### src/rtl/morse_pkg.sv
// morse_pkg: shared state encoding and unit-timing constants for the Morse controller
package morse_pkg;
  typedef enum logic [2:0] {IDLE, LOAD, ALIGN, ON, EGAP, CGAP, SPACE} state_t;
  localparam logic [1:0] DOT_UNITS  = 2'd1;
  localparam logic [1:0] DASH_UNITS = 2'd3;
  localparam logic [1:0] EGAP_UNITS = 2'd1;
  localparam logic [1:0] CGAP_UNITS = 2'd3;
  localparam logic [3:0] SPACE_LOAD = 4'd7;
endpackage

### src/rtl/morse_if.sv
// morse_if: character handshake plus code-register strobes between source, controller and register
interface morse_if;
  logic       char_valid;
  logic [3:0] charlen_data;
  logic       char_ready;
  logic [3:0] cntr_data;
  logic       shft_data;
  logic       char_load;
  logic       shft_cnt;
  modport master (
    output char_valid, charlen_data, cntr_data, shft_data,
    input  char_ready, char_load, shft_cnt
  );
  modport slave (
    input  char_valid, charlen_data, cntr_data, shft_data,
    output char_ready, char_load, shft_cnt
  );
endinterface

### src/rtl/morse_unit_timer.sv
// unit_timer: free-running 0..UNIT_CYCLES-1 counter, tick on the last count of each unit
module unit_timer #(
  parameter int UNIT_CYCLES = 12_500_000
) (
  input  logic clock,
  input  logic reset,
  output logic tick
);
  localparam int W = $clog2(UNIT_CYCLES);
  logic [W-1:0] cnt;
  assign tick = cnt == W'(UNIT_CYCLES - 1);
  always_ff @(posedge clock)
    cnt <= (reset || tick) ? '0 : cnt + 1'b1;
endmodule

### src/rtl/morse_ctrl.sv
// morse_ctrl: sequences one character through the code register and keys it with Morse unit timing
module morse_ctrl
  import morse_pkg::*;
#(
  parameter int UNIT_CYCLES = 12_500_000
) (
  input  logic clock,
  input  logic reset,
  morse_if.slave bus,
  output logic key_out,
  output logic busy
);
  state_t     state;
  logic       tick;
  logic       is_space;
  logic       elem_done;
  logic [1:0] dur;
  logic [1:0] units;
  logic [1:0] units_nx;
  unit_timer #(.UNIT_CYCLES(UNIT_CYCLES)) u_timer (
    .clock(clock),
    .reset(reset),
    .tick (tick)
  );
  assign units_nx = units + 2'd1;
  // every output is forced low while reset is held, so an abort silences the key in that cycle
  always_comb begin
    elem_done      = tick && state == ON && units_nx == dur;
    bus.char_ready = !reset && state == IDLE;
    bus.char_load  = bus.char_ready && bus.char_valid;
    bus.shft_cnt   = !reset && (elem_done || (tick && state == SPACE));
    key_out        = !reset && state == ON;
    busy           = !reset && state != IDLE;
  end
  always_ff @(posedge clock)
    if (reset) begin
      state    <= IDLE;
      is_space <= 1'b0;
      dur      <= DOT_UNITS;
      units    <= '0;
    end else
      case (state)
        IDLE:
          if (bus.char_valid) begin
            is_space <= bus.charlen_data == 4'd0;
            state    <= LOAD;
          end
        LOAD: state <= ALIGN;
        ALIGN:
          if (tick) begin
            state <= is_space ? SPACE : ON;
            dur   <= bus.shft_data ? DASH_UNITS : DOT_UNITS;
            units <= '0;
          end
        ON:
          if (tick) begin
            units <= elem_done ? '0 : units_nx;
            if (elem_done) state <= bus.cntr_data == 4'd1 ? CGAP : EGAP;
          end
        EGAP:
          if (tick) begin
            dur   <= bus.shft_data ? DASH_UNITS : DOT_UNITS;
            units <= '0;
            state <= ON;
          end
        CGAP:
          if (tick) begin
            units <= units_nx;
            if (units_nx == CGAP_UNITS) state <= IDLE;
          end
        SPACE:
          if (tick && bus.cntr_data == 4'd1) state <= IDLE;
        default: state <= IDLE;
      endcase
endmodule

### src/flat_wrapper.sv
// flat-port wrapper written by rule: the top's interface ports become plain ports
module morse_ctrl_flat import morse_pkg::*;
#(
  parameter int UNIT_CYCLES = 12_500_000
)
  (clock, reset, key_out, busy, bus_char_valid, bus_charlen_data, bus_cntr_data, bus_shft_data, bus_char_ready, bus_char_load, bus_shft_cnt);
  morse_if bus_i ();
  input  logic clock;
  input  logic reset;
  output logic key_out;
  output logic busy;
  input wire logic [$bits(bus_i.char_valid)-1:0] bus_char_valid;
  input wire logic [$bits(bus_i.charlen_data)-1:0] bus_charlen_data;
  input wire logic [$bits(bus_i.cntr_data)-1:0] bus_cntr_data;
  input wire logic [$bits(bus_i.shft_data)-1:0] bus_shft_data;
  output wire logic [$bits(bus_i.char_ready)-1:0] bus_char_ready;
  output wire logic [$bits(bus_i.char_load)-1:0] bus_char_load;
  output wire logic [$bits(bus_i.shft_cnt)-1:0] bus_shft_cnt;
  assign bus_i.char_valid = bus_char_valid;
  assign bus_i.charlen_data = bus_charlen_data;
  assign bus_i.cntr_data = bus_cntr_data;
  assign bus_i.shft_data = bus_shft_data;
  assign bus_char_ready = bus_i.char_ready;
  assign bus_char_load = bus_i.char_load;
  assign bus_shft_cnt = bus_i.shft_cnt;
  morse_ctrl #(.UNIT_CYCLES(UNIT_CYCLES)) u_core (.clock(clock), .reset(reset), .bus(bus_i), .key_out(key_out), .busy(busy));
endmodule
### config.mk
export PLATFORM = asap7
export DESIGN_NAME = morse_ctrl_flat
export DESIGN_NICKNAME = d
export VERILOG_FILES = /design/src/rtl/morse_pkg.sv /design/src/rtl/morse_if.sv /design/src/rtl/morse_unit_timer.sv /design/src/rtl/morse_ctrl.sv /design/src/flat_wrapper.sv
export SDC_FILE = /design/constraint.sdc
export NUM_CORES = 1
export LEC_CHECK = 0
export ABC_CLOCK_PERIOD_IN_PS = 960
export BUFFER_PORTS_ARGS = -buffer_cell BUFx2_ASAP7_75t_R
export CAP_MARGIN = 20
export CORE_MARGIN = 1
export CORE_UTILIZATION = 55
export CORNER = WC
export DETAILED_ROUTE_END_ITERATION = 8
export PLACE_DENSITY = 0.76
export SLEW_MARGIN = 20
export SYNTH_ARGS = -nofsm -noshare
export SYNTH_HDL_FRONTEND = slang
export SYNTH_SLANG_ARGS = --single-unit
### constraint.sdc
# times in ps, capacitances in fF
create_clock -name clock -period 960 [get_ports clock]
set_input_delay 48 -clock clock [delete_from_list [all_inputs] [get_ports clock]]
set_output_delay 48 -clock clock [all_outputs]
set_load 0.5 [all_outputs]
* Word-level counts from Yosys, hierarchy flattened
Index checks and enable logic that the tools add are counted.
** Cells by class
- Equality and inequality tests :: 19
- Add/sub/neg operators :: 2
- Mux-type cells :: 17
- Reduce and logical (&&, ||, !) cells :: 21
** Operators with widths (count)
- 3-bit 2-to-1 mux :: 9
- 24-bit by 1-bit adder with 24-bit output, second input constant :: 1
- 24-bit == test, second input constant :: 1
- 3-bit case mux with 7 select lines :: 1
- 2-bit by 1-bit inequality test with 1-bit output, second input constant :: 7
- 2-bit 2-to-1 mux :: 5
- 3-bit == test, second input constant :: 3
- 1-bit logical AND :: 9
- 8-bit AND reduction :: 1
- 3-bit by 2-bit == test with 1-bit output, second input constant :: 2
- 2-bit case mux with 3 select lines :: 1
- 3-bit nonzero test :: 2
- 4-bit by 1-bit == test with 1-bit output, second input constant :: 1
- 4-bit logical NOT :: 1
- 2-bit inequality test, second input constant :: 2
- 2-bit AND reduction :: 2
- 4-bit AND reduction :: 1
- 3-bit by 1-bit == test with 1-bit output, second input constant :: 1
- 3-bit logical NOT :: 1
- 2-bit by 1-bit adder with 2-bit output, second input constant :: 1
- 2-bit == test :: 1
- 2-bit == test, second input constant :: 1
- 1-bit logical OR :: 2
- 2-bit OR reduction :: 1
- other kinds (2) :: 2
** Storage, ports and cells
- Output and inout bits :: 5
- Register bits :: 32

* Longest topological paths before layout
Gate-level depths: netlist (run 1).
- Word-level depth :: 6
- Mapped depth :: 8
- Gate-level depth less buffers :: 6

* Hierarchy
Synthesis (run 1) repeated with hierarchy kept, for this count alone.
** Unflattened totals
- Cells, all modules :: 209
- Area total of the unflattened synthesis :: 26.113 um^2
** Modules (own cells, without submodules)
- unit_timer :: cells each 132, instances 1, area each 17.773 um^2, sequential area each 6.998 um^2
- morse_ctrl :: cells each 77, instances 1, area each 8.340 um^2, sequential area each 2.041 um^2

* Least setup slack after synthesis (run 1)
OpenSTA, ideal clock, no wires.
- Path type :: reg-to-reg
- From :: reg u_core.u_timer.cnt[0]
- To :: reg u_core.state[2]
- Cell stages (with the launch flop) :: 9
- Library setup time :: 28.3 ps
- Slack :: 431.0 ps
- Required time :: 931.7 ps
- Arrival :: 500.7 ps
- Cell sequence :: DFFHQNx1 > OR5x1 > BUFx3 > OR5x1 > OR4x1 > BUFx6f > OAI21x1 > AND5x1 > OA21x2
** On the way
- Cells in the longest elaborated chain, start to end :: 5
** Ends and longest elaborated chain
- start: declaration :: RTL line morse_unit_timer.sv:10 : logic [W-1:0] cnt;
- start signal: assignment :: RTL line morse_unit_timer.sv:13 : cnt <= (reset || tick) ? '0 : cnt + 1'b1;
- 24-bit == test * :: RTL line morse_unit_timer.sv:11 : assign tick = cnt == W'(UNIT_CYCLES - 1);
- 1-bit logical AND (2 in a row) :: RTL line morse_ctrl.sv:28 : elem_done = tick && state == ON && units_nx == dur;
- 2-bit by 1-bit inequality test with 1-bit output (no line)
- 8-bit AND reduction (no line) *
- end signal: assignment :: RTL line morse_ctrl.sv:51 : state <= is_space ? SPACE : ON;
- end signal: assignment :: RTL line morse_ctrl.sv:58 : if (elem_done) state <= bus.cntr_data == 4'd1 ? CGAP : EGAP;
- end: declaration :: RTL line morse_ctrl.sv:13 : state_t state;
Mark *: on every way between the ends. The rest lies on a longest branch, timed or not.
A chain may end at the register's enable or synchronous reset.

* Final worst setup path (run 1)
- From :: reg u_core.u_timer.cnt[0]
- To :: out bus_shft_cnt
** On the way
- Cells in the longest elaborated chain, start to end :: 5
** Ends and longest elaborated chain
- 24-bit == test * :: RTL line morse_unit_timer.sv:11
- 1-bit logical AND (2 in a row) :: RTL line morse_ctrl.sv:28
- 1-bit logical OR * :: RTL line morse_ctrl.sv:31 : bus.shft_cnt = !reset && (elem_done || (tick && state == SPACE));
- 1-bit logical AND * :: RTL line morse_ctrl.sv:31
- end: declaration :: RTL line flat_wrapper.sv:18 : output wire logic [$bits(bus_i.shft_cnt)-1:0] bus_shft_cnt;
Marked as above.

==> results of run 1 <==
state kept, by name, summed over array words and instances, names as in the netlist:
signal	cells
u_core.dur	1
u_core.is_space	1
u_core.u_timer.cnt	24
u_core.units	2
u_core.state	3
worst paths after layout:
kind                                end  slack (ps)  depth (start not counted)
setup / recovery           bus_shft_cnt         347                          6
hold / removal          u_core.is_space           9                          3
setup reg to reg        u_core.state[2]         378                          6
hold reg to reg   u_core.u_timer.cnt[4]          97                          2
metrics by stage:
step                area [um2]  instances  worst slack (ps)
floorplan                23.28        183             431.0
detailed placement       25.03        236             384.8
finish                   25.82        245             347.0
global route             25.82        245             328.9
CTS                      25.82        245             342.0
global placement         25.03        236             397.4
routing by layer:
metal	wire, um	track usage	share of wire
M7	0	0	0
M6	0	0	0
M5	20	0.03500	0.054
M4	22	0.02799	0.059
M3	181	0.1294	0.49
M2	147	0.1497	0.40
logic make-up (layout without fill, tap and decap cells):
group | count (synthesis) | in the layout
AO/OA/AOI/OAI | 25 | 25
XOR/XNOR | 6 | 6
buffers and inverters | 24 | 40
flip-flops | 31 | 31
AND/OR/NAND/NOR | 97 | 97
cell usage after synthesis:
master    count  area, um2
BUFx3         2     0.1750
OR3x1        11     0.9623
BUFx2         6     0.4374
AND4x1        4     0.4082
AOI211x1      1     0.1750
AO22x1        2     0.2624
OR4x1         7     0.7144
OAI21x1       5     0.5832
AO221x1       1     0.1458
AND3x1       26      2.274
OR5x1         4     0.4666
XNOR2x2       2     0.3208
OA21x2        5     0.5103
NAND2x1      22      1.925
INVx1        15     0.6561
AO211x2       1     0.2333
NOR2x1        6     0.5249
AOI22x1       1     0.1458
AND5x1        1     0.1166
AO21x1        2     0.1750
OA211x2       2     0.2333
AOI21x1       4     0.4666
BUFx6f        1     0.1458
AND2x2        5     0.4374
XOR2x2        4     0.6415
OR2x2        11     0.9623
AO33x2        1     0.1458
DFFHQNx1     31      9.040
final cells by class:
class | count | area, um2
clock buffer | 8 | 0.7144
sequential | 31 | 9.040
timing repair buffer | 17 | 1.239
multi-input combinational | 128 | 12.83
inverter | 15 | 0.6561
fill | 206 | 14.42
tap | 46 | 1.341
worst max-delay path, stage by stage, from the launching register on:
cell	delay [ps]
DFFHQNx1	109
OR5x1	105
OR5x1	80
OR4x1	99
INVx1	26
OA211x2	42
BUFx2	27
power by group through the flow:
stage	clock, mW	sequential, mW	combinational, mW
finish	0.0186	0.0355	0.0171
global route	0.0198	0.0356	0.0178
CTS	0.0191	0.0355	0.0170
detailed placement	0	0.0368	0.0169
global placement	0	0.0366	0.0166
floorplan	0	0.0342	0.0169
==> metrics.md, run 1 <==
| Metric | Value |
|---|---|
| Pwr Total | `71.21 uW` |
| Tcrit/Tclk final | `0.6385` |
| Yosys reg bits | `31` |
| Cts hold-fix bufs | `1` |
| Iteration-0 DRC Markers | `47` |
| Critical Path Start | `u_core.u_timer.cnt[0]` |
| Min-delay src | `bus_charlen_data[2]` |
| Routability cong. | `0.4850` |
| Initial DRT Pass Iterations | `2` |
| Utilization after layout | `0.6417` |
| Switching Share | `0.2994` |
| Clock Tree Root | `BUFx2` |
| GRT Total Usage | `0.06945` |
| Hold Vio Cnt, Final | `0` |
| Synth-to-Final Area Change | `10.90%` |
| Slew Viols, Final | `0` |
| Synthesized cell area | `23.28 um2` |
| Pwr dens | `2758 mW/mm2` |
| Largest net degree at the start of global routing | `20` |
| Crit end category | `primary output` |
| First-pass GRT wire length | `624 um` |
| DRT antenna net count | `0` |
| Via/cell ratio | `6.584` |
| Sequential share of power | `0.498` |
| Layout net count | `210` |
| Status | `finished clean` |
| Peak fanout along the critical path | `9` |
| Worst slew pin tran | `161.1 ps` |
| Wire length per cell | `1.514 um` |
| Leak | `305.4 nW` |
| Die W | `8.506 um` |
| Internal power | `49.59 uW` |
| Startpoint types | `flop` |
| Chip height | `8.506 um` |
| Final setup violation count | `0` |
| Xor and xnor area share after synthesis | `0.04133` |
| Diode count | `0` |
| Unrepaired setup endpoints after global routing | `false` |
| CTS tree | `built` |
| Clock transition at path regs | `43 ps` |
| Final min period | `613.0 ps` |
| Ports | `17` |
| Hold_ws | `9.122 ps` |
| CP Data Required Time | `912 ps` |
| CP Class | `reg -> out` |
| Mapped Nets | `195` |
| GRT overflow | `0` |
| Die footprint | `72.35 um2` |
| Routed WL | `371 um` |
| Max Freq | `1631 MHz` |
| Largest family of logic cells by synthesized area | `simple AND/OR/NAND/NOR gates` |
| Clock skew after layout | `6.658 ps` |
| Core box area | `40.24 um2` |
| Comb power frac | `0.240` |
| DR vias | `1,613` |
| Sequential share of the synthesized area | `0.3882` |
| Port bufs | `16` |
| Initial core utilization | `0.5786` |
| Total negative slack | `0 ps` |
| Worst skew pair latency | `74 ps` |
| Vias in the first global route | `1,527` |
| Hold Crit Class | `in -> reg` |
| Hpwl dp | `278.5 um` |
| Number of max-cap violations | `0` |
| Most frequent cells in the layout | `31 x DFFHQNx1, 26 x AND3x1, 24 x BUFx2` |
| Most common cell after layout, fill and taps aside | `DFFHQNx1` |
| Worst slew margin | `0.4967` |
| Buffer count from post-CTS setup fixing | `0` |
| Post-synthesis adder-cell area fraction | `0` |
| Post-CTS Resized | `0` |
| Synth Instances | `183` |
| Clock sinks | `31` |
| Worst vdd ir | `0.9435 mV` |
| Syn Area/Cell | `0.1272 um2` |
| Share of layout cells above drive strength 1 | `0.2814` |
| Bufs on Longest Clock Path | `2` |
| Simple-gate share of the synthesized area | `0.3776` |
| RR Startpoint | `u_core.u_timer.cnt[0]` |
| Ys Warns | `1` |
| Distinct cells, synth | `28` |
| CTS buffer count | `5` |
| Clock share of power | `0.262` |
| H-tree Lvls | `2` |
| Compound-cell area share of the yosys netlist | `0.1321` |
| Sw power | `21.32 uW` |
| Row count | `23` |
| DRC | `0` |
| Crit path DAT | `565 ps` |
(Power assumes the default switching activity.)
==> inputs of run 2 (changes only) <==
Settings changed: ABC_CLOCK_PERIOD_IN_PS 960 to 560, CORE_UTILIZATION 55 to 53.
Clock period 960 ps to 560 ps, I/O delays scaled along.
==> run 2 against run 1 <==
Global-route usage fell by 0.26 points. Sequential share of layout area fell by 1.0 points. Die area rose by 2.9%. Clock power rose by 84%. Final cell count rose by 4.5%. Core utilization fell by 1.9 points. Power rose by 75%. Clock skew rose by 1.4 ps. Design area rose by 2.9%. Highest routed layer unchanged. Critical path depth rose by 1. First-iteration DRC count fell by 26%.
==> metrics.md, run 2 (synthesis gave the netlist of run 1 again) <==
| Metric | Value |
|---|---|
| Wire length per cell | `1.484 um (-2.0%)` |
| Pwr Total | `124.9 uW (+75%)` |
| DRC | `0 (unchanged)` |
| Finished Layout Cells | `256 (+4.5%)` |
| Hold Vio Cnt, Final | `0 (unchanged)` |
| Worst slew pin tran | `160.1 ps (-0.9541 ps)` |
| Final worst setup slack | `23.44 ps (-323.6 ps)` |
| Clock transition at path regs | `45 ps (+2 ps)` |
| GRT overflow | `0 (unchanged)` |
| Fillers | `216 (+4.9%)` |
| Most frequent cells in the layout | `31 x BUFx2, 31 x DFFHQNx1, 26 x AND3x1` |
| Chip height | `8.628 um (+1.4%)` |
| CP Class | `reg -> out` |
| Status | `finished clean` |
| Largest net degree at the start of global routing | `20 (unchanged)` |
| H-tree Lvls | `2 (unchanged)` |
| Worst skew pair latency | `77 ps (+2 ps)` |
| Share of layout cells above drive strength 1 | `0.3125 (+0.03109)` |
| Clock sinks | `31 (unchanged)` |
| Leak | `319.1 nW (+4.5%)` |
| First-pass GRT wire length | `654 um (+4.8%)` |
| GRT Total Usage | `0.06681 (-0.002638)` |
| Final min period | `536.6 ps` |
| Iteration-0 DRC Markers | `35 (-26%)` |
| DR vias | `1,655 (+2.6%)` |
| Clock skew after layout | `8.102 ps (+1.443 ps)` |
| Final instance area | `26.58 um2 (+2.9%)` |
| Row count | `24 (+4.3%)` |
| DRT M2 WL | `146 um (-0.68%)` |
| Ports | `17 (unchanged)` |
| Via/cell ratio | `6.465 (-1.8%)` |
| Layout net count | `219 (+4.3%)` |
| Routed wl M3 | `189 um (+4.4%)` |
| Number of max-cap violations | `0 (unchanged)` |
| Pwr dens | `4700 mW/mm2 (+70%)` |
| Most flops, register | `u_core.u_timer.cnt` |
| Die footprint | `74.44 um2 (+2.9%)` |
| Final setup violation count | `0 (unchanged)` |
| Core box area | `42.69 um2 (+6.1%)` |
| Diode count | `0 (unchanged)` |
| Clock Tree Root | `BUFx2` |
| CTS tree | `built` |
| Crit path DAT | `509 ps (-56 ps)` |
| Utilization after layout | `0.6226 (-0.01906)` |
| Worst vdd ir | `1.289 mV (+37%)` |
| CTS buffer count | `5 (unchanged)` |
| Peak fanout along the critical path | `4 (-5)` |
| Unrepaired setup endpoints after global routing | `false` |
| Total negative slack | `0 ps (unchanged)` |
| Tcrit/Tclk final | `0.9581` |
| Hold_ws | `5.387 ps (-3.735 ps)` |
| Setup crit end | `bus_shft_cnt` |
| Initial DRT Pass Iterations | `2 (unchanged)` |
| Max Freq | `1864 MHz` |
| Worst slew margin | `0.4997 (+0.002981)` |
| Largest register FFs | `24 (unchanged)` |
| Vias in the first global route | `1,567 (+2.6%)` |
| Port bufs | `16 (unchanged)` |
| Initial core utilization | `0.5454 (-0.03319)` |
| CP Data Required Time | `532 ps (-380 ps)` |
| Placed Cells | `243 (+3.0%)` |
| Bufs on Longest Clock Path | `2 (unchanged)` |
| M4 Routed Length | `29 um (+32%)` |
| Hold Crit Class | `in -> reg` |
| DRT antenna net count | `0 (unchanged)` |
| R2R setup slack | `31 ps (-347 ps)` |
| Place WS | `35.00 ps (-349.8 ps)` |
| Critical Path Start | `u_core.u_timer.cnt[4]` |
| Dpl cell area | `25.46 um2 (+1.7%)` |
| Biggest regs | `u_core.u_timer.cnt x24, u_core.state x3, u_core.units x2` |
| Die W | `8.628 um (+1.4%)` |
| Top Layer Used | `M5` |
| Crit end category | `primary output` |
| Worst R2R End | `u_core.state[2]` |
| Routability cong. | `0.4984 (+2.8%)` |
| R2R cell count | `7 (+1)` |
| Hpwl dp | `281.5 um (+1.1%)` |
| Startpoint types | `flop` |
| RR Startpoint | `u_core.u_timer.cnt[3]` |
| Slew Viols, Final | `0 (unchanged)` |
| Synth-to-Final Area Change | `14.15%` |
| Routed WL | `380 um (+2.4%)` |
run 2: layout make-up:
cell class	count	area, um2	area share
Multi-Input combinational cell	128	12.83	0.4827
Sequential cell	31	9.040	0.3401
Timing Repair Buffer	26	1.895	0.07131
Tap cell	48	1.400	0.05266
Clock buffer	7	0.6853	0.02578
Inverter	15	0.6561	0.02468
Clock inverter	1	0.07290	0.002743
run 2: how the worst min path moves through the flow:
| stage | start | end | slack [ps] | cells past startpoint |
|---|---|---|---|---|
| floorplan | bus_charlen_data[2] | u_core.is_space | 50 | 2 |
| global placement | reset | u_core.is_space | 59 | 2 |
| detailed placement | reset | u_core.is_space | 59 | 2 |
| CTS | bus_shft_data | u_core.dur[1] | 4 | 3 |
| global route | bus_shft_data | u_core.dur[1] | 0.6 | 3 |
| finish | bus_shft_data | u_core.dur[1] | 5 | 3 |
run 2: worst max-delay path, stage by stage (launching register included):
cell	delay, ps
DFFHQNx1	93
OR5x1	89
OR5x1	73
OR4x1	62
BUFx2	39
INVx1	14
OA211x2	38
BUFx2	27
run 2: layer usage:
layer  vias up  track usage
M5           0      0.02452
M7           -            0
M6           0            0
M4          19      0.02667
M2         862       0.1408
M3          91       0.1330
M1         683            -
run 2: power by group:
| part | leakage (nW) | switching [mW] | total (mW) | internal [mW] |
|---|---|---|---|---|
| Combinational | 228 | 0.0152 | 0.0303 | 0.0148 |
| Clock | 11.9 | 0.0181 | 0.0342 | 0.0161 |
| Sequential | 79.3 | 0.00543 | 0.0605 | 0.0550 |
| Total | 319 | 0.0387 | 0.125 | 0.0859 |
run 2: what timing repair did:
action,in CTS,in global routing
endpoints found under the setup margin,1,1
hold buffers,3,0
hold endpoints to repair,2,0
resized for setup,0,0
setup buffers,1,1
cloned,0,0
pin swaps,1,1
==> inputs of run 3 (changes only) <==
Settings changed: PLACE_DENSITY 0.76 to 0.87.
==> run 3 against run 2 <==
Worst setup slack worse by 1.2 ps. Register-to-register slack hardly changed. Via count is 2.9% lower. Power is 0.33% lower. Clock skew is 0.72 ps lower. Sequential share of layout area hardly changed. Sequential power hardly changed. First-iteration DRC count is 20% lower. Non-clock buffer count stayed put. Count of clock-buffer cells in the layout stayed put.
==> metrics.md, run 3 (synthesis gave the netlist of run 1 again) <==
| Metric | Value |
|---|---|
| CTS tree | `built` |
| Hold_ws | `5.218 ps (-0.1688 ps)` |
| GR M3 Demand/Resource | `0.1258 (-0.007131)` |
| Share of layout cells above drive strength 1 | `0.3173 (+0.004808)` |
| GRT Total Usage | `0.06642 (-0.0003840)` |
| Utilization after layout | `0.6230 (about the same)` |
| Tcrit/Tclk final | `0.9603 (+0.002177)` |
| DR vias | `1,607 (-2.9%)` |
| DRT antenna net count | `0 (unchanged)` |
| Die footprint | `74.44 um2 (unchanged)` |
| Worst vdd ir | `1.283 mV (-0.42%)` |
| CP Data Required Time | `532 ps (about the same)` |
| Crit path DAT | `510 ps (about the same)` |
| Leak | `319.6 nW (+0.14%)` |
| Synth-to-Final Area Change | `14.22% (about the same)` |
| Ports | `17 (unchanged)` |
| Core box area | `42.69 um2 (unchanged)` |
| Chip height | `8.628 um (unchanged)` |
| Row count | `24 (unchanged)` |
| Biggest regs | `u_core.u_timer.cnt x24, u_core.state x3, u_core.units x2` |
| Via/cell ratio | `6.277 (-2.9%)` |
| GRT M2 Usage | `0.1452 (+0.004414)` |
| Most frequent cells in the layout | `31 x BUFx2, 31 x DFFHQNx1, 26 x AND3x1` |
| Clock Tree Root | `BUFx2` |
| Pwr Total | `124.5 uW (-0.33%)` |
| Place WS | `15.27 ps (-19.72 ps)` |
| First-pass GRT wire length | `650 um (-0.61%)` |
| CP Class | `reg -> out` |
| Unrepaired setup endpoints after global routing | `false` |
| Iteration-0 DRC Markers | `28 (-20%)` |
| Diode count | `0 (unchanged)` |
| Hold Crit Class | `in -> reg` |
| GR Util M4 | `0.02722 (+0.0005444)` |
| Peak fanout along the critical path | `7 (+3)` |
| DRC | `0 (unchanged)` |
| Most flops, register | `u_core.u_timer.cnt` |
| Max Freq | `1859 MHz (-0.23%)` |
| Final setup violation count | `0 (unchanged)` |
| CTS buffer count | `5 (unchanged)` |
| Die W | `8.628 um (unchanged)` |
| GRT overflow | `0 (unchanged)` |
| Final min period | `537.8 ps (+1.219 ps)` |
| Final worst setup slack | `22.22 ps (-1.219 ps)` |
| Port bufs | `16 (unchanged)` |
| Clock skew after layout | `7.385 ps (-0.7163 ps)` |
| Number of max-cap violations | `0 (unchanged)` |
| Pwr dens | `4681 mW/mm2 (-0.39%)` |
| Routed WL | `372 um (-2.1%)` |
| Status | `finished clean` |
| Largest net degree at the start of global routing | `20 (unchanged)` |
| Hold Vio Cnt, Final | `0 (unchanged)` |
| Worst slew margin | `0.4966 (-0.003096)` |
| Initial core utilization | `0.5454 (unchanged)` |
| Startpoint types | `flop` |
| Largest register FFs | `24 (unchanged)` |
| H-tree Lvls | `2 (unchanged)` |
| Hpwl dp | `270.1 um (-4.0%)` |
| Layout net count | `219 (unchanged)` |
| Vias in the first global route | `1,555 (-0.77%)` |
| Slew Viols, Final | `0 (unchanged)` |
| Wire length per cell | `1.453 um (-2.1%)` |
| Crit end category | `primary output` |
| Most Crowded Layer GR | `M2` |
| Bufs on Longest Clock Path | `2 (unchanged)` |
| Worst skew pair latency | `76 ps (about the same)` |
| Clock transition at path regs | `47 ps (+2 ps)` |
| Routability cong. | `0.4949 (-0.70%)` |
| Worst slew pin tran | `161.1 ps (+0.9909 ps)` |
| Fillers | `215 (-0.46%)` |
| Initial DRT Pass Iterations | `3 (+1)` |
| Clock sinks | `31 (unchanged)` |
| Total negative slack | `0 ps (unchanged)` |
## run 3: critical path, cell delays in order (launching register included)
cell	delay (ps)
DFFHQNx1	98
OR5x1	89
OR5x1	74
OR4x2	88
INVx1	19
OA211x2	39
BUFx2	27
## run 3: cell type report
type	instances	area (um2)	area share
sequential	31	9.040	0.3399
multi-input combinational	128	12.85	0.4830
clock inverter	1	0.07290	0.002741
inverter	15	0.6561	0.02467
clock buffer	7	0.6853	0.02577
tap	48	1.400	0.05263
timing repair buffer	26	1.895	0.07127
## run 3: per-stage QoR
| step | cell area [um2] | std cells |
|---|---|---|
| 6_report | 26.59 | 256 |
| 4_1_cts | 26.52 | 255 |
| 3_5_place_dp | 25.53 | 244 |
| 3_3_place_gp | 25.53 | 244 |
| 5_1_grt | 26.59 | 256 |
| 2_1_floorplan | 23.28 | 183 |
## run 3: final timing paths
| check | startpoint | to | slack, ps | depth (start not counted) |
|---|---|---|---|---|
| worst max-delay path | u_core.u_timer.cnt[3] | bus_shft_cnt | 22 | 6 |
| worst max register to register | u_core.u_timer.cnt[3] | u_core.dur[1] | 31 | 7 |
| worst min-delay path | bus_shft_data | u_core.dur[1] | 5 | 3 |
| worst min register to register | u_core.u_timer.cnt[21] | u_core.u_timer.cnt[21] | 97 | 2 |
## run 3: layer usage
metal	vias up	wire length (um)
M7	-	0
M4	11	28
M6	0	0
M2	858	153
M5	0	10
M1	683	-
M3	55	179
## run 3: where the power goes
part           total, mW  switching, mW  internal, mW  leakage [nW]
registers         0.0604        0.00531        0.0550          79.3
clock network     0.0342         0.0181        0.0161          11.9
logic             0.0299         0.0149        0.0148           228
total              0.124         0.0383        0.0859           320
## run 3: timing repair
| action | 4_1_cts | 5_1_grt |
|---|---|---|
| setup endpoints to repair | 1 | 1 |
| hold buffers | 3 | 0 |
| setup buffers | 0 | 1 |
| resized for setup | 1 | 0 |
| hold endpoints to repair | 2 | 0 |
| pin swaps | 0 | 2 |
